File: config.mk
export PLATFORM = ihp-sg13g2
export DESIGN_NAME = fetch_queue
export DESIGN_NICKNAME = d
export VERILOG_FILES = /design/src/rtl/project_types.sv /design/src/rtl/fetch_queue.sv
export SDC_FILE = /design/constraint.sdc
export NUM_CORES = 1
export LEC_CHECK = 0
export BUFFER_PORTS_ARGS = -buffer_cell sg13g2_buf_2
export CORE_ASPECT_RATIO = 0.75
export CORE_UTILIZATION = 45
export CTS_CLUSTER_SIZE = 8
export DETAILED_ROUTE_END_ITERATION = 8
export GPL_ROUTABILITY_DRIVEN = 0
export PLACE_DENSITY_LB_ADDON = 0.1
export SETUP_SLACK_MARGIN = 0.1
export SYNTH_ARGS = -nofsm -noshare
export SYNTH_HDL_FRONTEND = slang
export SYNTH_SLANG_ARGS = --single-unit
File: constraint.sdc
create_clock -name clk -period 3.4 [get_ports clk]
set_input_delay 0.17 -clock clk [delete_from_list [all_inputs] [get_ports clk]]
set_output_delay 0.17 -clock clk [all_outputs]
set_load 0.02 [all_outputs]
File: src/rtl/project_types.sv
// Shared fetch-path types: instruction/address element types and the
// prefetch queue entry layout.
package project_types;

  localparam int INST_BYTES = 4;

  typedef logic [31:0] inst_addr_t;
  typedef logic [31:0] inst_t;

  typedef struct packed {
    inst_addr_t pc;
    inst_t      inst;
    logic       filled;
  } fetch_entry_t;

endpackage

File: src/rtl/fetch_queue.sv
// Instruction prefetch queue: pipelined in-order fetch requests, PC-tagged
// buffering toward decode, and redirect flush with stale-response discard.
module fetch_queue
  import project_types::*;
#(
  parameter int unsigned       DEPTH           = 4,
  parameter int unsigned       MAX_OUTSTANDING = 2,
  parameter int unsigned       ADDR_W          = 32,
  parameter int unsigned       DATA_W          = 32,
  parameter logic [ADDR_W-1:0] RESET_PC        = '0
) (
  input  logic              clk,
  input  logic              rst,
  output logic              mem_req_o,
  output logic [ADDR_W-1:0] mem_addr_o,
  input  logic              mem_gnt_i,
  input  logic              mem_rvalid_i,
  input  logic [DATA_W-1:0] mem_rdata_i,
  output logic              out_valid_o,
  output logic [DATA_W-1:0] out_inst_o,
  output logic [ADDR_W-1:0] out_pc_o,
  input  logic              out_ready_i,
  input  logic              redirect_i,
  input  logic [ADDR_W-1:0] redirect_pc_i
);

  localparam int PTR_W = $clog2(DEPTH);
  localparam int CNT_W = $clog2(DEPTH + 1);
  localparam int DC_W  = $clog2(MAX_OUTSTANDING + 1) + 1;

  logic [ADDR_W-1:0] fetch_pc_q, fetch_pc_d;
  logic [PTR_W-1:0]  head_q, head_d, tail_q, tail_d, fill_q, fill_d;
  logic [CNT_W-1:0]  alloc_q, alloc_d, outst_q, outst_d;
  logic [DC_W-1:0]   disc_q, disc_d;

  logic [DEPTH-1:0][ADDR_W-1:0] pc_q;
  logic [DEPTH-1:0][DATA_W-1:0] inst_q;
  logic [DEPTH-1:0]             filled_q;

  logic grant, rsp_fill, rsp_drop, pop, rsp_counted;
  logic unused_pc_bits;

  assign unused_pc_bits = ^redirect_pc_i[1:0];

  // Gated by rst so the request drops the instant reset asserts.
  assign mem_req_o   = rst && !redirect_i &&
                       (alloc_q < CNT_W'(DEPTH)) &&
                       (outst_q < CNT_W'(MAX_OUTSTANDING));
  assign mem_addr_o  = fetch_pc_q;
  assign out_valid_o = filled_q[head_q];
  assign out_inst_o  = inst_q[head_q];
  assign out_pc_o    = pc_q[head_q];

  assign grant       = mem_req_o && mem_gnt_i;
  assign rsp_drop    = mem_rvalid_i && (disc_q != '0);
  assign rsp_fill    = mem_rvalid_i && (disc_q == '0) && (outst_q != '0);
  assign pop         = out_valid_o && out_ready_i && !redirect_i;
  assign rsp_counted = mem_rvalid_i && ((disc_q != '0) || (outst_q != '0));

  always_comb begin
    fetch_pc_d = fetch_pc_q;
    head_d     = head_q;
    tail_d     = tail_q;
    fill_d     = fill_q;
    alloc_d    = alloc_q;
    outst_d    = outst_q;
    disc_d     = disc_q;
    if (redirect_i) begin
      // Everything in flight becomes stale; a response this cycle is one of them.
      head_d     = tail_q;
      fill_d     = tail_q;
      alloc_d    = '0;
      outst_d    = '0;
      disc_d     = disc_q + DC_W'(outst_q) - DC_W'(rsp_counted);
      fetch_pc_d = {redirect_pc_i[ADDR_W-1:2], 2'b00};
    end else begin
      if (grant) begin
        tail_d     = tail_q + 1'b1;
        fetch_pc_d = fetch_pc_q + ADDR_W'(INST_BYTES);
      end
      if (rsp_fill) fill_d = fill_q + 1'b1;
      if (rsp_drop) disc_d = disc_q - 1'b1;
      if (pop)      head_d = head_q + 1'b1;
      alloc_d = alloc_q + CNT_W'(grant) - CNT_W'(pop);
      outst_d = outst_q + CNT_W'(grant) - CNT_W'(rsp_fill);
    end
  end

  always_ff @(posedge clk or negedge rst) begin
    if (!rst) begin
      fetch_pc_q <= RESET_PC;
      head_q     <= '0;
      tail_q     <= '0;
      fill_q     <= '0;
      alloc_q    <= '0;
      outst_q    <= '0;
      disc_q     <= '0;
    end else begin
      fetch_pc_q <= fetch_pc_d;
      head_q     <= head_d;
      tail_q     <= tail_d;
      fill_q     <= fill_d;
      alloc_q    <= alloc_d;
      outst_q    <= outst_d;
      disc_q     <= disc_d;
    end
  end

  // Grant, fill and pop never hit the same slot: tail is unreserved,
  // fill is reserved-but-empty, head is filled.
  always_ff @(posedge clk or negedge rst) begin
    if (!rst) begin
      pc_q     <= '0;
      inst_q   <= '0;
      filled_q <= '0;
    end else if (redirect_i) begin
      filled_q <= '0;
    end else begin
      if (grant) begin
        pc_q[tail_q]     <= fetch_pc_q;
        filled_q[tail_q] <= 1'b0;
      end
      if (rsp_fill) begin
        inst_q[fill_q]   <= mem_rdata_i;
        filled_q[fill_q] <= 1'b1;
      end
      if (pop) filled_q[head_q] <= 1'b0;
    end
  end

endmodule

### Yosys cells after proc, flatten, opt, wreduce, memory -nomap -nowiden

Index checks and enable logic that the tools add are counted.

| cells by class | value |
|---|---|
| multiplexer cells | 34 |
| bitwise gates (word level) | 6 |
| magnitude comparators | 8 |
| add/sub/neg operators | 11 |
| reduce and logical (&&, ||, !) cells | 24 |

Operators with widths:

| operator | count |
|---|---|
| $bwmux 128 | 2 |
| $mux 32 | 6 |
| $bmux 32 s2 | 2 |
| $demux 32 s2 | 2 |
| $add 32x3->32 const B | 1 |
| $mux 4 | 6 |
| $logic_and 1x1->1 | 13 |
| $mux 3 | 4 |
| $lt 2x3->1 const B | 3 |
| $sub 3x1->3 | 3 |
| $and 4x4->4 | 2 |
| $mux 2 | 4 |
| $not 4->4 | 2 |
| $reduce_bool 2->1 | 4 |
| $add 2x1->2 const B | 3 |
| $add 3x1->3 | 2 |
| $demux 1 s2 | 3 |
| $ge 2x1->1 const B | 3 |
| $reduce_bool 3->1 | 2 |
| $mux 1 | 4 |
| $or 4x4->4 | 1 |
| $reduce_and 2->1 | 2 |
| $add 3x3->3 | 1 |
| $logic_not 3->1 | 1 |
| other kinds (7) | 7 |

| storage, ports and cells | value |
|---|---|
| output and inout bits | 98 |
| word-level logic and storage cells | 99 |
| bits of input ports | 70 |
| register bits | 307 |

### Longest topological paths before layout

Gate-level depths: netlist (run 1).

| depth | value |
|---|---|
| depth after elaboration | 14 |
| gate-level depth with buffers | 9 |
| gate-level depth less buffers | 5 |

### Worst setup path after synthesis (run 1)

Ideal clock, no wire load.

| path | value |
|---|---|
| path type | register -> register |
| from | register fetch_pc_q[5], in the netlist mem_addr_o[5] |
| to | register fetch_pc_q[12], in the netlist mem_addr_o[12] |
| library setup time | 122 ps |
| path buffers | 3 |
| clock period less this slack | 1323 ps |
| data arrival time | 1201 ps |
| path slack | 2077 ps |
| stages on the path, launching flop included | 9 |
| data required time | 3278 ps |
| path through | dfrbpq_1 buf_8 nand4_1 buf_4 or2_1 buf_4 nor3_2 and4_1 mux2_1 |

| between the ends | value |
|---|---|
| word-level cells in the longest chain between the ends | 3 |

Ends and longest elaborated chain:

| what | line | RTL |
|---|---|---|
| start: declaration | fetch_queue.sv:31 | `logic [ADDR_W-1:0] fetch_pc_q, fetch_pc_d;` |
| start signal: assignment | fetch_queue.sv:99 | `fetch_pc_q <= fetch_pc_d;` |
| $add 32x3->32 | fetch_queue.sv:79 | `fetch_pc_d = fetch_pc_q + ADDR_W'(INST_BYTES);` |
| $mux 32 | fetch_queue.sv:77 | `if (grant) begin` |
| $mux 32 | fetch_queue.sv:68 | `if (redirect_i) begin` |

Every way passes these cells. The select of a mux whose other input is x is not followed.
A chain may end at the register's enable or synchronous reset.

### Worst setup path after layout (run 1)

| path | value |
|---|---|
| from | register head_q[1] |
| to | output port out_pc_o[16] |

| between the ends | value |
|---|---|
| word-level cells in the longest chain between the ends | 2 |

Ends and longest elaborated chain:

| what | line | RTL |
|---|---|---|
| start: declaration | fetch_queue.sv:32 | `logic [PTR_W-1:0] head_q, head_d, tail_q, tail_d, fill_q, fill_d;` |
| start signal: assignment | fetch_queue.sv:92 | `head_q <= '0;` |
| start signal: assignment | fetch_queue.sv:100 | `head_q <= head_d;` |
| $bmux 32 s2 | fetch_queue.sv:52 | `assign out_pc_o = pc_q[head_q];` |
| $mux 32 (implied by the code) | fetch_queue.sv:52 |  |
| end: declaration | fetch_queue.sv:21 | `output logic [ADDR_W-1:0] out_pc_o,` |

Every way passes these cells. The select of a mux whose other input is x is not followed.

==> results of run 1 <==
[cells in the final DEF, fill, tap and decap left out, types with 4 or more instances in the layout]
master	count
sg13g2_dfrbpq_1	297
sg13g2_mux2_1	219
sg13g2_buf_2	163
sg13g2_buf_1	142
sg13g2_nand2_1	81
sg13g2_o21ai_1	74
sg13g2_mux4_1	62
sg13g2_buf_16	41
sg13g2_nor2_1	25
sg13g2_nand3_1	25
sg13g2_inv_1	22
sg13g2_a22oi_1	18
sg13g2_nand4_1	17
sg13g2_nor3_1	15
sg13g2_xnor2_1	14
sg13g2_nor2b_1	10
sg13g2_xor2_1	9
sg13g2_buf_8	9
sg13g2_a21oi_1	8
sg13g2_nor4_1	6
sg13g2_nand2b_1	6
sg13g2_or2_1	4
sg13g2_nand3b_1	4
sg13g2_a21o_1	4
sg13g2_nor4_2	4
sg13g2_and2_1	4
sg13g2_tielo	4
[cells by family (layout without fill, tap and decap cells)]
family / after synthesis / count (layout)
flip-flops: 297 / 297
multiplexers: 281 / 281
AND/OR/NAND/NOR: 217 / 217
buffers and inverters: 124 / 380
AO/OA/AOI/OAI: 105 / 105
XOR/XNOR: 23 / 23
other: 1 / 4
[worst min path at each step]
stage	from	end	slack (ps)
2_1_floorplan	pc_q[38]$_DFFE_PN0P_	pc_q[38]$_DFFE_PN0P_	260
3_3_place_gp	pc_q[45]$_DFFE_PN0P_	pc_q[45]$_DFFE_PN0P_	270
3_5_place_dp	pc_q[45]$_DFFE_PN0P_	pc_q[45]$_DFFE_PN0P_	280
4_1_cts	redirect_pc_i[18]	mem_addr_o[18]$_DFFE_PN0P_	2
5_1_grt	redirect_pc_i[18]	mem_addr_o[18]$_DFFE_PN0P_	4
6_report	redirect_pc_i[18]	mem_addr_o[18]$_DFFE_PN0P_	30
[power groups by stage]
| stage | combinational [W] | clock [W] | sequential (W) |
|---|---|---|---|
| after detailed placement | 0.00254 | 0 | 0.00676 |
| after CTS | 0.00255 | 0.00301 | 0.00672 |
| after global routing | 0.00272 | 0.00314 | 0.00681 |
| after global placement | 0.00252 | 0 | 0.00675 |
| after floorplan | 0.00189 | 0 | 0.00661 |
| final | 0.00250 | 0.00298 | 0.00672 |
[registers in the layout, indices dropped and copies added, names as in the netlist]
| signal | count |
|---|---|
| fill_q | 2 |
| head_q | 2 |
| pc_q | 120 |
| tail_q | 2 |
| inst_q | 128 |
| mem_addr_o | 30 |
| alloc_q | 3 |
| outst_q | 3 |
| filled_q | 4 |
| disc_q | 3 |
[layout make-up]
cell class	count	area share [%]
clock buffer	50	7.158
clock inverter	1	0.01880
inverter	22	0.4200
multi-input combinational	626	33.26
sequential	297	50.26
tie	4	0.1003
timing repair buffer	307	8.781
[critical path: stages, from the launching register on]
cell,delay (ps)
sg13g2_dfrbpq_1,290
sg13g2_buf_1,370
sg13g2_buf_1,440
sg13g2_mux4_1,360
sg13g2_buf_2,120
[per-stage QoR]
step | util (%) | cell area [um2] | hold slack, ps | worst slack [ps]
after global placement | 47.72 | 26840 | 270.9 | 1323
final | 51.47 | 28950 | 33.60 | 1332
after CTS | 51.44 | 28930 | 2.457 | 1255
after floorplan | - | 25740 | 262.2 | 2077
after detailed placement | 47.72 | 26840 | 275.4 | 1293
after global routing | 51.47 | 28950 | 3.895 | 1150
[metal layers]
| metal | part of all wire (%) | up-vias |
|---|---|---|
| Metal5 | 0.019 | - |
| Metal1 | - | 4575 |
| Metal4 | 1.1 | 2 |
| Metal3 | 49 | 89 |
| Metal2 | 50 | 4089 |
[timing repair]
| item | in CTS | in global routing |
|---|---|---|
| gates resized for setup | 0 | 0 |
| hold endpoints to repair | 1 | 1 |
| setup endpoints to repair | 0 | 0 |
| hold buffers | 1 | 1 |
==> load_flow_metrics.sql, run 1 <==
INSERT INTO impl_metrics (metric_group, metric, value, unit) VALUES
('synth', 'syn_area', '25720', 'um2'),
('job', 'cap_viol_max_count', '0', ''),
('clock_tree', 'clk_pin_slew_worst_paths', '30', 'ps'),
('synth', 'synth_top_cell_area_share', '56.57', '%'),
('pwr', 'internal_power', '0.009675', 'W'),
('synth', 'synth_seq_area_share', '56.57', '%'),
('pwr', 'share_clk_of_total_power', '24.4', '%'),
('timing', 'fin_crit_sh', '60.82', '%'),
('drt', 'routedWlPerCell', '36.93', 'um'),
('drt', 'antenna_left', '0', ''),
('worst_setup_path', 'worstReg2RegStart', 'outst_q[1]$_DFF_PN0_', ''),
('layout', 'final-instance-count-excl-fill', '1307', ''),
('synth', 'post_synth_num_cell_types', '39', ''),
('timing', 'fmax', '483.6', 'MHz'),
('layout', 'antenna_cells_inserted', '0', ''),
('pwr', 'comb_power_share', '20.5', '%'),
('global_routing', 'grt_use_metal2', '19.13', '%'),
('drt', 'metal4WireLength', '514', 'um'),
('synth', 'avgSynthCellArea', '24.54', 'um2'),
('clock_tree', 'clk_root_buffer_cell', 'sg13g2_buf_8', ''),
('worst_setup_path', 'ff2ff_path_depth', '8', ''),
('global_routing', 'top_usage_layer', 'Metal2', ''),
('worst_setup_path', 'timing.critical_path.from_type', 'flop', ''),
('synth', 'synth_common_cells', 'sg13g2_dfrbpq_1 (297), sg13g2_mux2_1 (219), sg13g2_nand2_1 (81), sg13g2_o21ai_1 (74), sg13g2_mux4_1 (62)', ''),
('synth', 'synth_most_common_cell', 'sg13g2_dfrbpq_1', ''),
('synth', 'synth.top_cells.by_area', 'sg13g2_dfrbpq_1 (57%), sg13g2_mux2_1 (15%), sg13g2_mux4_1 (9.2%)', ''),
('clock_tree', 'worst_skew_pair.late_latency', '310', 'ps'),
('timing', 'max_slew.worst_pin.slew', '510.3', 'ps'),
('synth', 'yosys-mux-area-fraction', '24.64', '%'),
('synth', 'yosysWarnings', '1', ''),
('clock_tree', 'ctsHtreeMaxLevel', '3', ''),
('global_routing', 'global_route_congestion_overflow_total', '0', ''),
('drt', 'detailroute.wirelength.metal3', '23550', 'um'),
('synth', 'postSynthRegisterBits', '297', ''),
('pwr', 'power', '0.01220', 'W'),
('layout', 'multi_input_area', '9627', 'um2'),
('die', 'die_area', '75290', 'um2'),
('clock_tree', 'cts_setup_buffers', '0', ''),
('timing', 'fanout_violations', '0', ''),
('worst_setup_path', 'cp_data_required_time', '3230', 'ps'),
('synth', 'synth_xor_area_share', '1.298', '%'),
('status', 'result_of_the_run', 'finished, final reports clean', ''),
('drt', 'drt_pass1_iterations', '4', ''),
('worst_setup_path', 'timing.critical_path.from', 'head_q[1]$_DFFE_PN0P_', ''),
('placed_design', 'io_buffers', '161', ''),
('layout', 'layout.nets', '1375', ''),
('global_routing', 'groute.layer.metal4.usage', '0.005747', '%'),
('worst_setup_path', 'endpoint', 'out_pc_o[16]', ''),
('worst_hold_path', 'worstHoldPathCells', '3', ''),
('worst_setup_path', 'worst-endpoint-arrival', '1900', 'ps'),
('timing', 'finClkSkew', '10.41', 'ps'),
('worst_setup_path', 'critical_path.endpoint_type', 'primary output', ''),
('timing', 'setup_repair_after_global_routing_missed_its_margin', 'false', ''),
('drt', 'route.vias.total', '8755', ''),
('layout', 'ff_latch_area', '14550', 'um2'),
('global_routing', 'vias_in_the_first_global_route', '9886', ''),
('global_routing', 'antenna_found_initial', '0', ''),
('worst_setup_path', 'highest_net_fanout_along_the_worst_path', '8', ''),
('timing', 'timing.final.hold_violations', '0', ''),
('pwr', 'max-vdd-ir-drop', '4.349', 'mV'),
('synth', 'synth_simple_gate_area_share', '7.591', '%'),
('timing', 'min_period', '2068', 'ps'),
('pwr', 'power.density_cell_area', '421.4', 'nW/um2'),
('pwr', 'net-switching-power', '0.002522', 'W'),
('synth', 'synth_compound_gate_area_share', '3.906', '%'),
('placed_design', 'dpl.hpwl', '36080', 'um'),
('layout', 'nFillCells', '2935', ''),
('synth', 'main_combinational_cell_family_by_area_after_synthesis', 'multiplexers', ''),
('global_routing', 'gr-usage-metal3', '14.86', '%'),
('die', 'die_x', '311.1', 'um'),
('worst_setup_path', 'r2r_setup_slack', '1340', 'ps');
(Power assumes the default switching activity.)
==> run 2, diff against run 1 <==
ABC_AREA = 1   (was not set)
clock period = 1.9 ns   (was 3.4 ns; I/O delays follow)
==> run 2 against run 1 <==
  * Worst setup slack worse by 1600 ps
  * Synthesized cell count rose by 35%
  * Clock skew is 1.6 ps lower
  * Area after synthesis fell by 7.0%
  * Global-route usage rose by 1.0 points
  * Register-to-register slack worse by 1600 ps
  * Utilization rose by 4.6 points
  * Critical path depth is 14 higher
  * Non-clock buffer count up 143
  * Critical endpoint is now mem_addr_o[31]$_DFFE_PN0P_
  * The flow now finishes with violations (setup timing)
  * Wire length up 6.6%
  * Via count up 28%
==> load_flow_metrics.sql, run 2 <==
INSERT INTO impl_metrics (metric_group, metric, value, unit) VALUES
('status', 'result_of_the_run', 'finished with violations', ''),
('status', 'failed_checks', 'setup timing', ''),
('timing', 'fin_crit_sh', '115.6', '%'),
('global_routing', 'global_route_congestion_overflow_total', '0', ''),
('clock_tree', 'tritoncts.num_buffers', '47', ''),
('global_routing', 'largest_net_degree_at_the_start_of_global_routing', '9', ''),
('timing', 'setup_viol', '9', ''),
('die', 'well_tap_cells', '0', ''),
('placed_design', 'io_buffers', '161', ''),
('worst_setup_path', 'criticalPathCategory', 'flop to flop', ''),
('layout', 'regMostFlops', 'inst_q', ''),
('layout', 'final-instance-count-excl-fill', '1809', ''),
('layout', 'antenna_cells_inserted', '0', ''),
('global_routing', 'first_pass_grt_wire_length', '80460', 'um'),
('worst_setup_path', 'critical_path.endpoint_type', 'flop', ''),
('worst_hold_path', 'min-delay-path-class', 'input port to flop', ''),
('synth', 'postSynthRegisterBits', '297', ''),
('clock_tree', 'clk_pin_slew_worst_paths', '30', 'ps'),
('die', 'die_x', '301.2', 'um'),
('synth', 'synth_top_cell_area_share', '60.84', '%'),
('pwr', 'power.density_cell_area', '684.6', 'nW/um2'),
('synth', 'main_combinational_cell_family_by_area_after_synthesis', 'compound AO/OA/AOI/OAI gates', ''),
('layout', 'layout_common_cells', 'sg13g2_nand2_1 (354), sg13g2_dfrbpq_1 (293), sg13g2_o21ai_1 (278), sg13g2_buf_1 (220), sg13g2_buf_2 (184)', ''),
('drt', 'antenna_left', '0', ''),
('timing', 'min_period', '2197', 'ps'),
('clock_tree', 'ctsLongestPathBuffers', '3', ''),
('worst_setup_path', 'worstReg2RegStart', 'mem_addr_o[3]$_DFFE_PN0P_', ''),
('pwr', 'static-leakage-power', '1612', 'nW'),
('timing', 'fin_worst_hold_slack', '26.63', 'ps'),
('worst_setup_path', 'r2r_end', 'mem_addr_o[31]$_DFFE_PN0P_', ''),
('drt', 'drt_first_iter_violations', '435', ''),
('synth', 'postSynth.topFlopCell', 'sg13g2_dfrbpq_1', ''),
('synth', 'synth_seq_area_share', '60.84', '%'),
('timing', 'slew_violations', '0', ''),
('worst_hold_path', 'min_to', 'inst_q[2]$_DFFE_PN0P_', ''),
('clock_tree', 'clk_root_buffer_cell', 'sg13g2_buf_8', ''),
('worst_setup_path', 'ff2ff_path_depth', '18', ''),
('synth', 'post_synth_num_cell_types', '25', ''),
('synth', 'synth_simple_gate_area_share', '14.37', '%'),
('drt', 'drt_pass1_iterations', '4', ''),
('drt', 'drt_wl_total', '51450', 'um'),
('layout', 'ff_latch_area', '14560', 'um2'),
('timing', 'fanout_violations', '0', ''),
('timing', 'max_slew.worst_pin.slew', '265.6', 'ps'),
('layout', 'post-route-cell-area', '29320', 'um2'),
('placed_design', 'dpl.hpwl', '38320', 'um'),
('drt', 'routedWlPerCell', '28.44', 'um'),
('synth', 'yosys-mux-area-fraction', '0', '%'),
('die', 'die_y', '234.7', 'um'),
('job', 'cap_viol_max_count', '0', ''),
('layout', 'nFillCells', '2882', ''),
('global_routing', 'globalRouteTotalUtil', '9.433', '%'),
('timing', 'finClkSkew', '8.851', 'ps'),
('timing', 'timing.final.hold_violations', '0', ''),
('timing', 'setup_repair_after_global_routing_missed_its_margin', 'true', ''),
('die', 'placeableCoreArea', '52270', 'um2'),
('layout', 'finish.utilization', '56.10', '%'),
('timing', 'setup_slack', '-297.3', 'ps'),
('synth', 'synth_common_cells', 'sg13g2_nand2_1 (358), sg13g2_dfrbpq_1 (297), sg13g2_o21ai_1 (278), sg13g2_a22oi_1 (159), sg13g2_buf_1 (104)', ''),
('synth', 'synth_compound_gate_area_share', '18.43', '%'),
('global_routing', 'vias_in_the_first_global_route', '12080', ''),
('layout', 'largest_register_ffs', '128', ''),
('worst_setup_path', 'timing.critical_path.from_type', 'flop', ''),
('die', 'count_of_boundary_i_o_pins', '168', ''),
('synth', 'synth.top_cells.by_area', 'sg13g2_dfrbpq_1 (61%), sg13g2_nand2_1 (11%), sg13g2_o21ai_1 (11%)', ''),
('drt', 'route.vias.total', '11190', ''),
('timing', 'fmax', '455.1', 'MHz'),
('synth', 'syn_area', '23920', 'um2'),
('placed_design', 'place_area', '26460', 'um2'),
('layout', 'drive_above_1_share', '15.04', '%'),
('synth', 'yosysWarnings', '1', ''),
('die', 'std_cell_rows', '52', ''),
('clock_tree', 'ctsHtreeMaxLevel', '3', ''),
('pwr', 'max-vdd-ir-drop', '11.05', 'mV'),
('die', 'initial_utilization', '45.76', '%'),
('synth', 'synth_most_common_cell', 'sg13g2_nand2_1', ''),
('pwr', 'power', '0.02007', 'W'),
('drt', 'via_per_inst', '6.183', ''),
('worst_setup_path', 'highest_net_fanout_along_the_worst_path', '3', ''),
('worst_hold_path', 'holdCritStartpoint', 'mem_rdata_i[2]', ''),
('synth', 'postSynthCellCount', '1410', ''),
('drt', 'route.detailed.drc', '0', ''),
('synth', 'synth_xor_area_share', '1.153', '%'),
('die', 'die_area', '70680', 'um2'),
('timing', 'slew_headroom', '89.41', '%'),
('clock_tree', 'cts_tree', 'built', ''),
('worst_hold_path', 'worstHoldPathCells', '3', ''),
('layout', 'multi_input_area', '8165', 'um2'),
('global_routing', 'antenna_found_initial', '0', ''),
('layout', 'layout.nets', '1877', ''),
('synth', 'avgSynthCellArea', '16.96', 'um2'),
('worst_setup_path', 'r2r_setup_slack', '-300', 'ps'),
('placed_design', 'placedCellCount', '1706', ''),
('clock_tree', 'clock_sink_count', '297', ''),
('clock_tree', 'worst_skew_pair.late_latency', '310', 'ps'),
('worst_setup_path', 'cp_data_required_time', '2080', 'ps'),
('worst_setup_path', 'worst-endpoint-arrival', '2380', 'ps'),
('layout', 'layout_commonest_cell', 'sg13g2_nand2_1', ''),
('layout', 'area_delta_synth_final', '22.58', '%'),
('synth', 'synth_top_area_cell', 'sg13g2_dfrbpq_1', '');
==> run 2: layer usage <==
layer	vias up	GRT usage, %	wire [um]
Metal4	2	0	612
Metal5	-	0	7
Metal3	89	16.66	24700
Metal1	5847	-	-
Metal2	5247	21.46	26130
==> run 2: per-stage QoR <==
stage	setup WS [ps]	TNS [ps]
finish	-297.3	-1812
global route	-528.4	-3728
CTS	-318.5	-1792
detailed placement	-324.1	-1633
global placement	-270.8	-1223
floorplan	-511.2	-3132
==> run 2: where the power goes <==
part           total [W]  internal, W  switching [W]
clock            0.00532      0.00347        0.00185
sequential        0.0112       0.0107       0.000578
combinational    0.00351      0.00130        0.00220
==> run 2: cell families after synthesis <==
group	Yosys count
AOI/OAI and AO/OA	453
xor gates and xnor gates	19
buffers and inverters	191
DFF	297
other	1
and+or+nand+nor	449
==> run 2: area by class of cell <==
class / instances / area share [%]
clock buffer: 50 / 7.067
multi-input combinational: 921 / 27.85
inverter: 86 / 1.652
sequential: 297 / 49.65
clock inverter: 1 / 0.01856
timing repair buffer: 450 / 13.67
tie: 4 / 0.09901
==> run 2: how the worst max path moves through the flow <==
stage,to,cells after the start,slack (ps),start
after global routing,mem_addr_o[31]$_DFFE_PN0P_,18,-530,mem_addr_o[3]$_DFFE_PN0P_
after global placement,mem_addr_o[29]$_DFFE_PN0P_,18,-270,mem_addr_o[3]$_DFFE_PN0P_
after floorplan,mem_addr_o[31]$_DFFE_PN0P_,16,-510,mem_addr_o[2]$_DFFE_PN0P_
after detailed placement,mem_addr_o[29]$_DFFE_PN0P_,18,-320,mem_addr_o[3]$_DFFE_PN0P_
final,mem_addr_o[31]$_DFFE_PN0P_,18,-300,mem_addr_o[3]$_DFFE_PN0P_
after CTS,mem_addr_o[29]$_DFFE_PN0P_,18,-320,mem_addr_o[3]$_DFFE_PN0P_
==> run 2: repair_timing <==
action	CTS	global route
hold buffers	34	2
setup buffers	6	10
cloned	0	0
pin swaps	1	4
endpoints found under the setup margin	40	200
endpoints found under the hold margin	43	2
resized for setup	12	15
==> run 2: critical path: stages (launching register included) <==
cell and delay (ps):
sg13g2_dfrbpq_2 180, sg13g2_nand2_2 60, sg13g2_nor3_2 80, sg13g2_nand4_1 170
sg13g2_nor3_2 130, sg13g2_buf_8 110, sg13g2_nand4_1 90, sg13g2_buf_2 110
sg13g2_nor3_2 90, sg13g2_nand4_1 160, sg13g2_nor3_2 110, sg13g2_nand3_1 130
sg13g2_nor3_2 120, sg13g2_nand3_1 150, sg13g2_nor3_2 150, sg13g2_nand2_2 90
sg13g2_nand2_2 40, sg13g2_nand3_1 70, sg13g2_nand2_1 40
==> run 3, diff against run 2 <==
BUFFER_PORTS_ARGS = not set   (was -buffer_cell sg13g2_buf_2)
CELL_PAD_IN_SITES_DETAIL_PLACEMENT = 1   (was not set)
CELL_PAD_IN_SITES_GLOBAL_PLACEMENT = 1   (was not set)
DONT_BUFFER_PORTS = 1   (was not set)
==> run 3 against run 2 <==
  * The run ends with hold timing, fanout limit, setup timing unresolved
  * Clock-buffer cell count did not move
  * Wire length rose by 5.3%
  * Non-clock buffer count fell by 142
==> load_flow_metrics.sql, run 3 (same netlist as run 2, synthesis figures left out) <==
INSERT INTO impl_metrics (metric_group, metric, value, unit) VALUES
('global_routing', 'globalRouteTotalUtil', '9.745', '%'),
('clock_tree', 'cts_tree', 'built', ''),
('worst_setup_path', 'highest_net_fanout_along_the_worst_path', '3', ''),
('worst_setup_path', 'r2r_setup_slack', '-610', 'ps'),
('layout', 'largest_register_ffs', '128', ''),
('clock_tree', 'worst_skew_pair.late_latency', '310', 'ps'),
('worst_setup_path', 'timing.critical_path.from_type', 'flop', ''),
('die', 'count_of_boundary_i_o_pins', '168', ''),
('status', 'result_of_the_run', 'finished with violations', ''),
('job', 'cap_viol_max_count', '0', ''),
('timing', 'fmax', '398.7', 'MHz'),
('clock_tree', 'clock_sink_count', '297', ''),
('drt', 'drt_wl_total', '54170', 'um'),
('status', 'failed_checks', 'hold timing, fanout limit, setup timing', ''),
('timing', 'slew_violations', '0', ''),
('die', 'std_cell_rows', '52', ''),
('worst_setup_path', 'ff2ff_path_depth', '31', ''),
('clock_tree', 'tritoncts.num_buffers', '47', ''),
('worst_setup_path', 'critical_path.endpoint_type', 'flop', ''),
('die', 'well_tap_cells', '0', ''),
('worst_setup_path', 'worst-endpoint-arrival', '2700', 'ps'),
('drt', 'route.detailed.drc', '0', ''),
('worst_setup_path', 'criticalPathCategory', 'flop to flop', ''),
('placed_design', 'dpl.hpwl', '36840', 'um'),
('pwr', 'power.density_cell_area', '689.9', 'nW/um2'),
('drt', 'routedWlPerCell', '32.49', 'um'),
('timing', 'slew_headroom', '80.17', '%'),
('drt', 'antenna_left', '0', ''),
('global_routing', 'first_pass_grt_wire_length', '82360', 'um'),
('clock_tree', 'clk_pin_slew_worst_paths', '30', 'ps'),
('placed_design', 'placedCellCount', '1484', ''),
('clock_tree', 'ctsLongestPathBuffers', '3', ''),
('clock_tree', 'clk_root_buffer_cell', 'sg13g2_buf_8', ''),
('layout', 'nFillCells', '3313', ''),
('die', 'initial_utilization', '45.76', '%'),
('global_routing', 'antenna_found_initial', '0', ''),
('drt', 'via_per_inst', '6.563', ''),
('timing', 'finClkSkew', '10.03', 'ps'),
('placed_design', 'io_buffers', '0', ''),
('worst_setup_path', 'timing.critical_path.from', 'mem_addr_o[2]$_DFFE_PN0P_', ''),
('die', 'die_y', '234.7', 'um'),
('worst_setup_path', 'critical-path-top-cell-by-count', 'sg13g2_buf_1', ''),
('worst_setup_path', 'cp_data_required_time', '2090', 'ps'),
('pwr', 'static-leakage-power', '1530', 'nW'),
('clock_tree', 'ctsHtreeMaxLevel', '3', ''),
('timing', 'timing.final.hold_violations', '16', ''),
('layout', 'layout.nets', '1735', ''),
('worst_hold_path', 'min-delay-path-class', 'input port to asynchronous set/reset pin', ''),
('layout', 'layout_commonest_cell', 'sg13g2_nand2_1', ''),
('drt', 'route.vias.total', '10940', ''),
('drt', 'drt_first_iter_violations', '535', ''),
('layout', 'drive_above_1_share', '9.058', '%'),
('worst_setup_path', 'r2r_end', 'mem_addr_o[8]$_DFFE_PN0P_', ''),
('layout', 'multi_input_area', '8185', 'um2'),
('worst_setup_path', 'worstReg2RegStart', 'mem_addr_o[2]$_DFFE_PN0P_', ''),
('timing', 'fanout_violations', '1', ''),
('worst_setup_path', 'endpoint', 'mem_addr_o[8]$_DFFE_PN0P_', ''),
('global_routing', 'vias_in_the_first_global_route', '11870', ''),
('layout', 'area_delta_synth_final', '18.95', '%'),
('layout', 'antenna_cells_inserted', '0', ''),
('drt', 'drt_pass1_iterations', '4', ''),
('timing', 'max_slew.worst_pin.slew', '497.3', 'ps'),
('pwr', 'max-vdd-ir-drop', '12.47', 'mV'),
('timing', 'fin_worst_hold_slack', '-81.03', 'ps'),
('global_routing', 'global_route_congestion_overflow_total', '0', ''),
('timing', 'setup_viol', '16', ''),
('global_routing', 'largest_net_degree_at_the_start_of_global_routing', '296', ''),
('die', 'die_area', '70680', 'um2'),
('layout', 'final-instance-count-excl-fill', '1667', ''),
('layout', 'regMostFlops', 'inst_q', ''),
('die', 'die_x', '301.2', 'um'),
('timing', 'min_period', '2508', 'ps'),
('timing', 'fin_crit_sh', '132.0', '%'),
('timing', 'setup_slack', '-608.3', 'ps'),
('die', 'placeableCoreArea', '52270', 'um2'),
('layout', 'layout_common_cells', 'sg13g2_nand2_1 (350), sg13g2_dfrbpq_1 (293), sg13g2_o21ai_1 (278), sg13g2_buf_1 (170), sg13g2_a22oi_1 (159)', ''),
('pwr', 'power', '0.01963', 'W'),
('timing', 'setup_repair_after_global_routing_missed_its_margin', 'true', ''),
('worst_setup_path', 'slowest_stage_cell_on_the_critical_path', 'sg13g2_dfrbpq_2', ''),
('layout', 'ff_latch_area', '14560', 'um2'),
('worst_setup_path', 'critical_path.max_stage_delay', '190', 'ps');
-- run 3: cell type report --
| type | count | share of cell area (%) |
|---|---|---|
| clock buffer | 50 | 7.283 |
| clock inverter | 1 | 0.01913 |
| inverter | 86 | 1.754 |
| multi-input combinational | 921 | 28.77 |
| sequential | 297 | 51.16 |
| tie | 4 | 0.1020 |
| timing repair buffer | 308 | 10.91 |
-- run 3: power by group --
| part | internal (W) | switching (W) | total (W) |
|---|---|---|---|
| logic | 0.000997 | 0.00205 | 0.00304 |
| clock network | 0.00347 | 0.00183 | 0.00531 |
| registers | 0.0107 | 0.000610 | 0.0113 |
| total | 0.0151 | 0.00449 | 0.0196 |
-- run 3: how the worst min path moves through the flow --
stage	end	slack, ps
2_1_floorplan	alloc_q[0]$_DFF_PN0_	190
3_3_place_gp	outst_q[2]$_DFF_PN0_	190
3_5_place_dp	outst_q[2]$_DFF_PN0_	200
4_1_cts	mem_addr_o[19]$_DFFE_PN0P_	-20
5_1_grt	pc_q[66]$_DFFE_PN0P_	-1
6_report	pc_q[66]$_DFFE_PN0P_	-80
-- run 3: timing repair --
action                                  CTS  global route
hold endpoints to repair                170            11
pin swaps                                 5            10
endpoints found under the setup margin   42           116
gates resized for setup                  14            43
hold buffers                             69             3
setup buffers                            41            14
-- run 3: metal layers --
| layer | track usage, % | vias up | wire length [um] |
|---|---|---|---|
| Metal4 | 0.04219 | 2 | 664 |
| Metal2 | 22.60 | 5262 | 27840 |
| Metal3 | 16.83 | 103 | 25660 |
| Metal1 | - | 5574 | - |
| Metal5 | 0 | - | 0 |
-- run 3: through the flow --
stage          utilization [%]  worst slack (ps)  area [um2]  TNS [ps]
3_3_place_gp             47.03            -336.5       24580     -1553
3_5_place_dp             47.03            -484.5       24580     -3792
6_report                 54.43            -608.3       28450     -7289
5_1_grt                  54.43            -789.8       28450    -10940
4_1_cts                  53.81            -444.8       28130     -4733
2_1_floorplan                -            -511.2       23950     -3132
-- run 3: worst max-delay path: cells and delay by family (launching register included) --
family / cells / cell delay, ps
buffers and inverters: 25 / 1690
AO/OA/AOI/OAI: 1 / 110
flip-flops: 1 / 190
AND/OR/NAND/NOR: 5 / 400
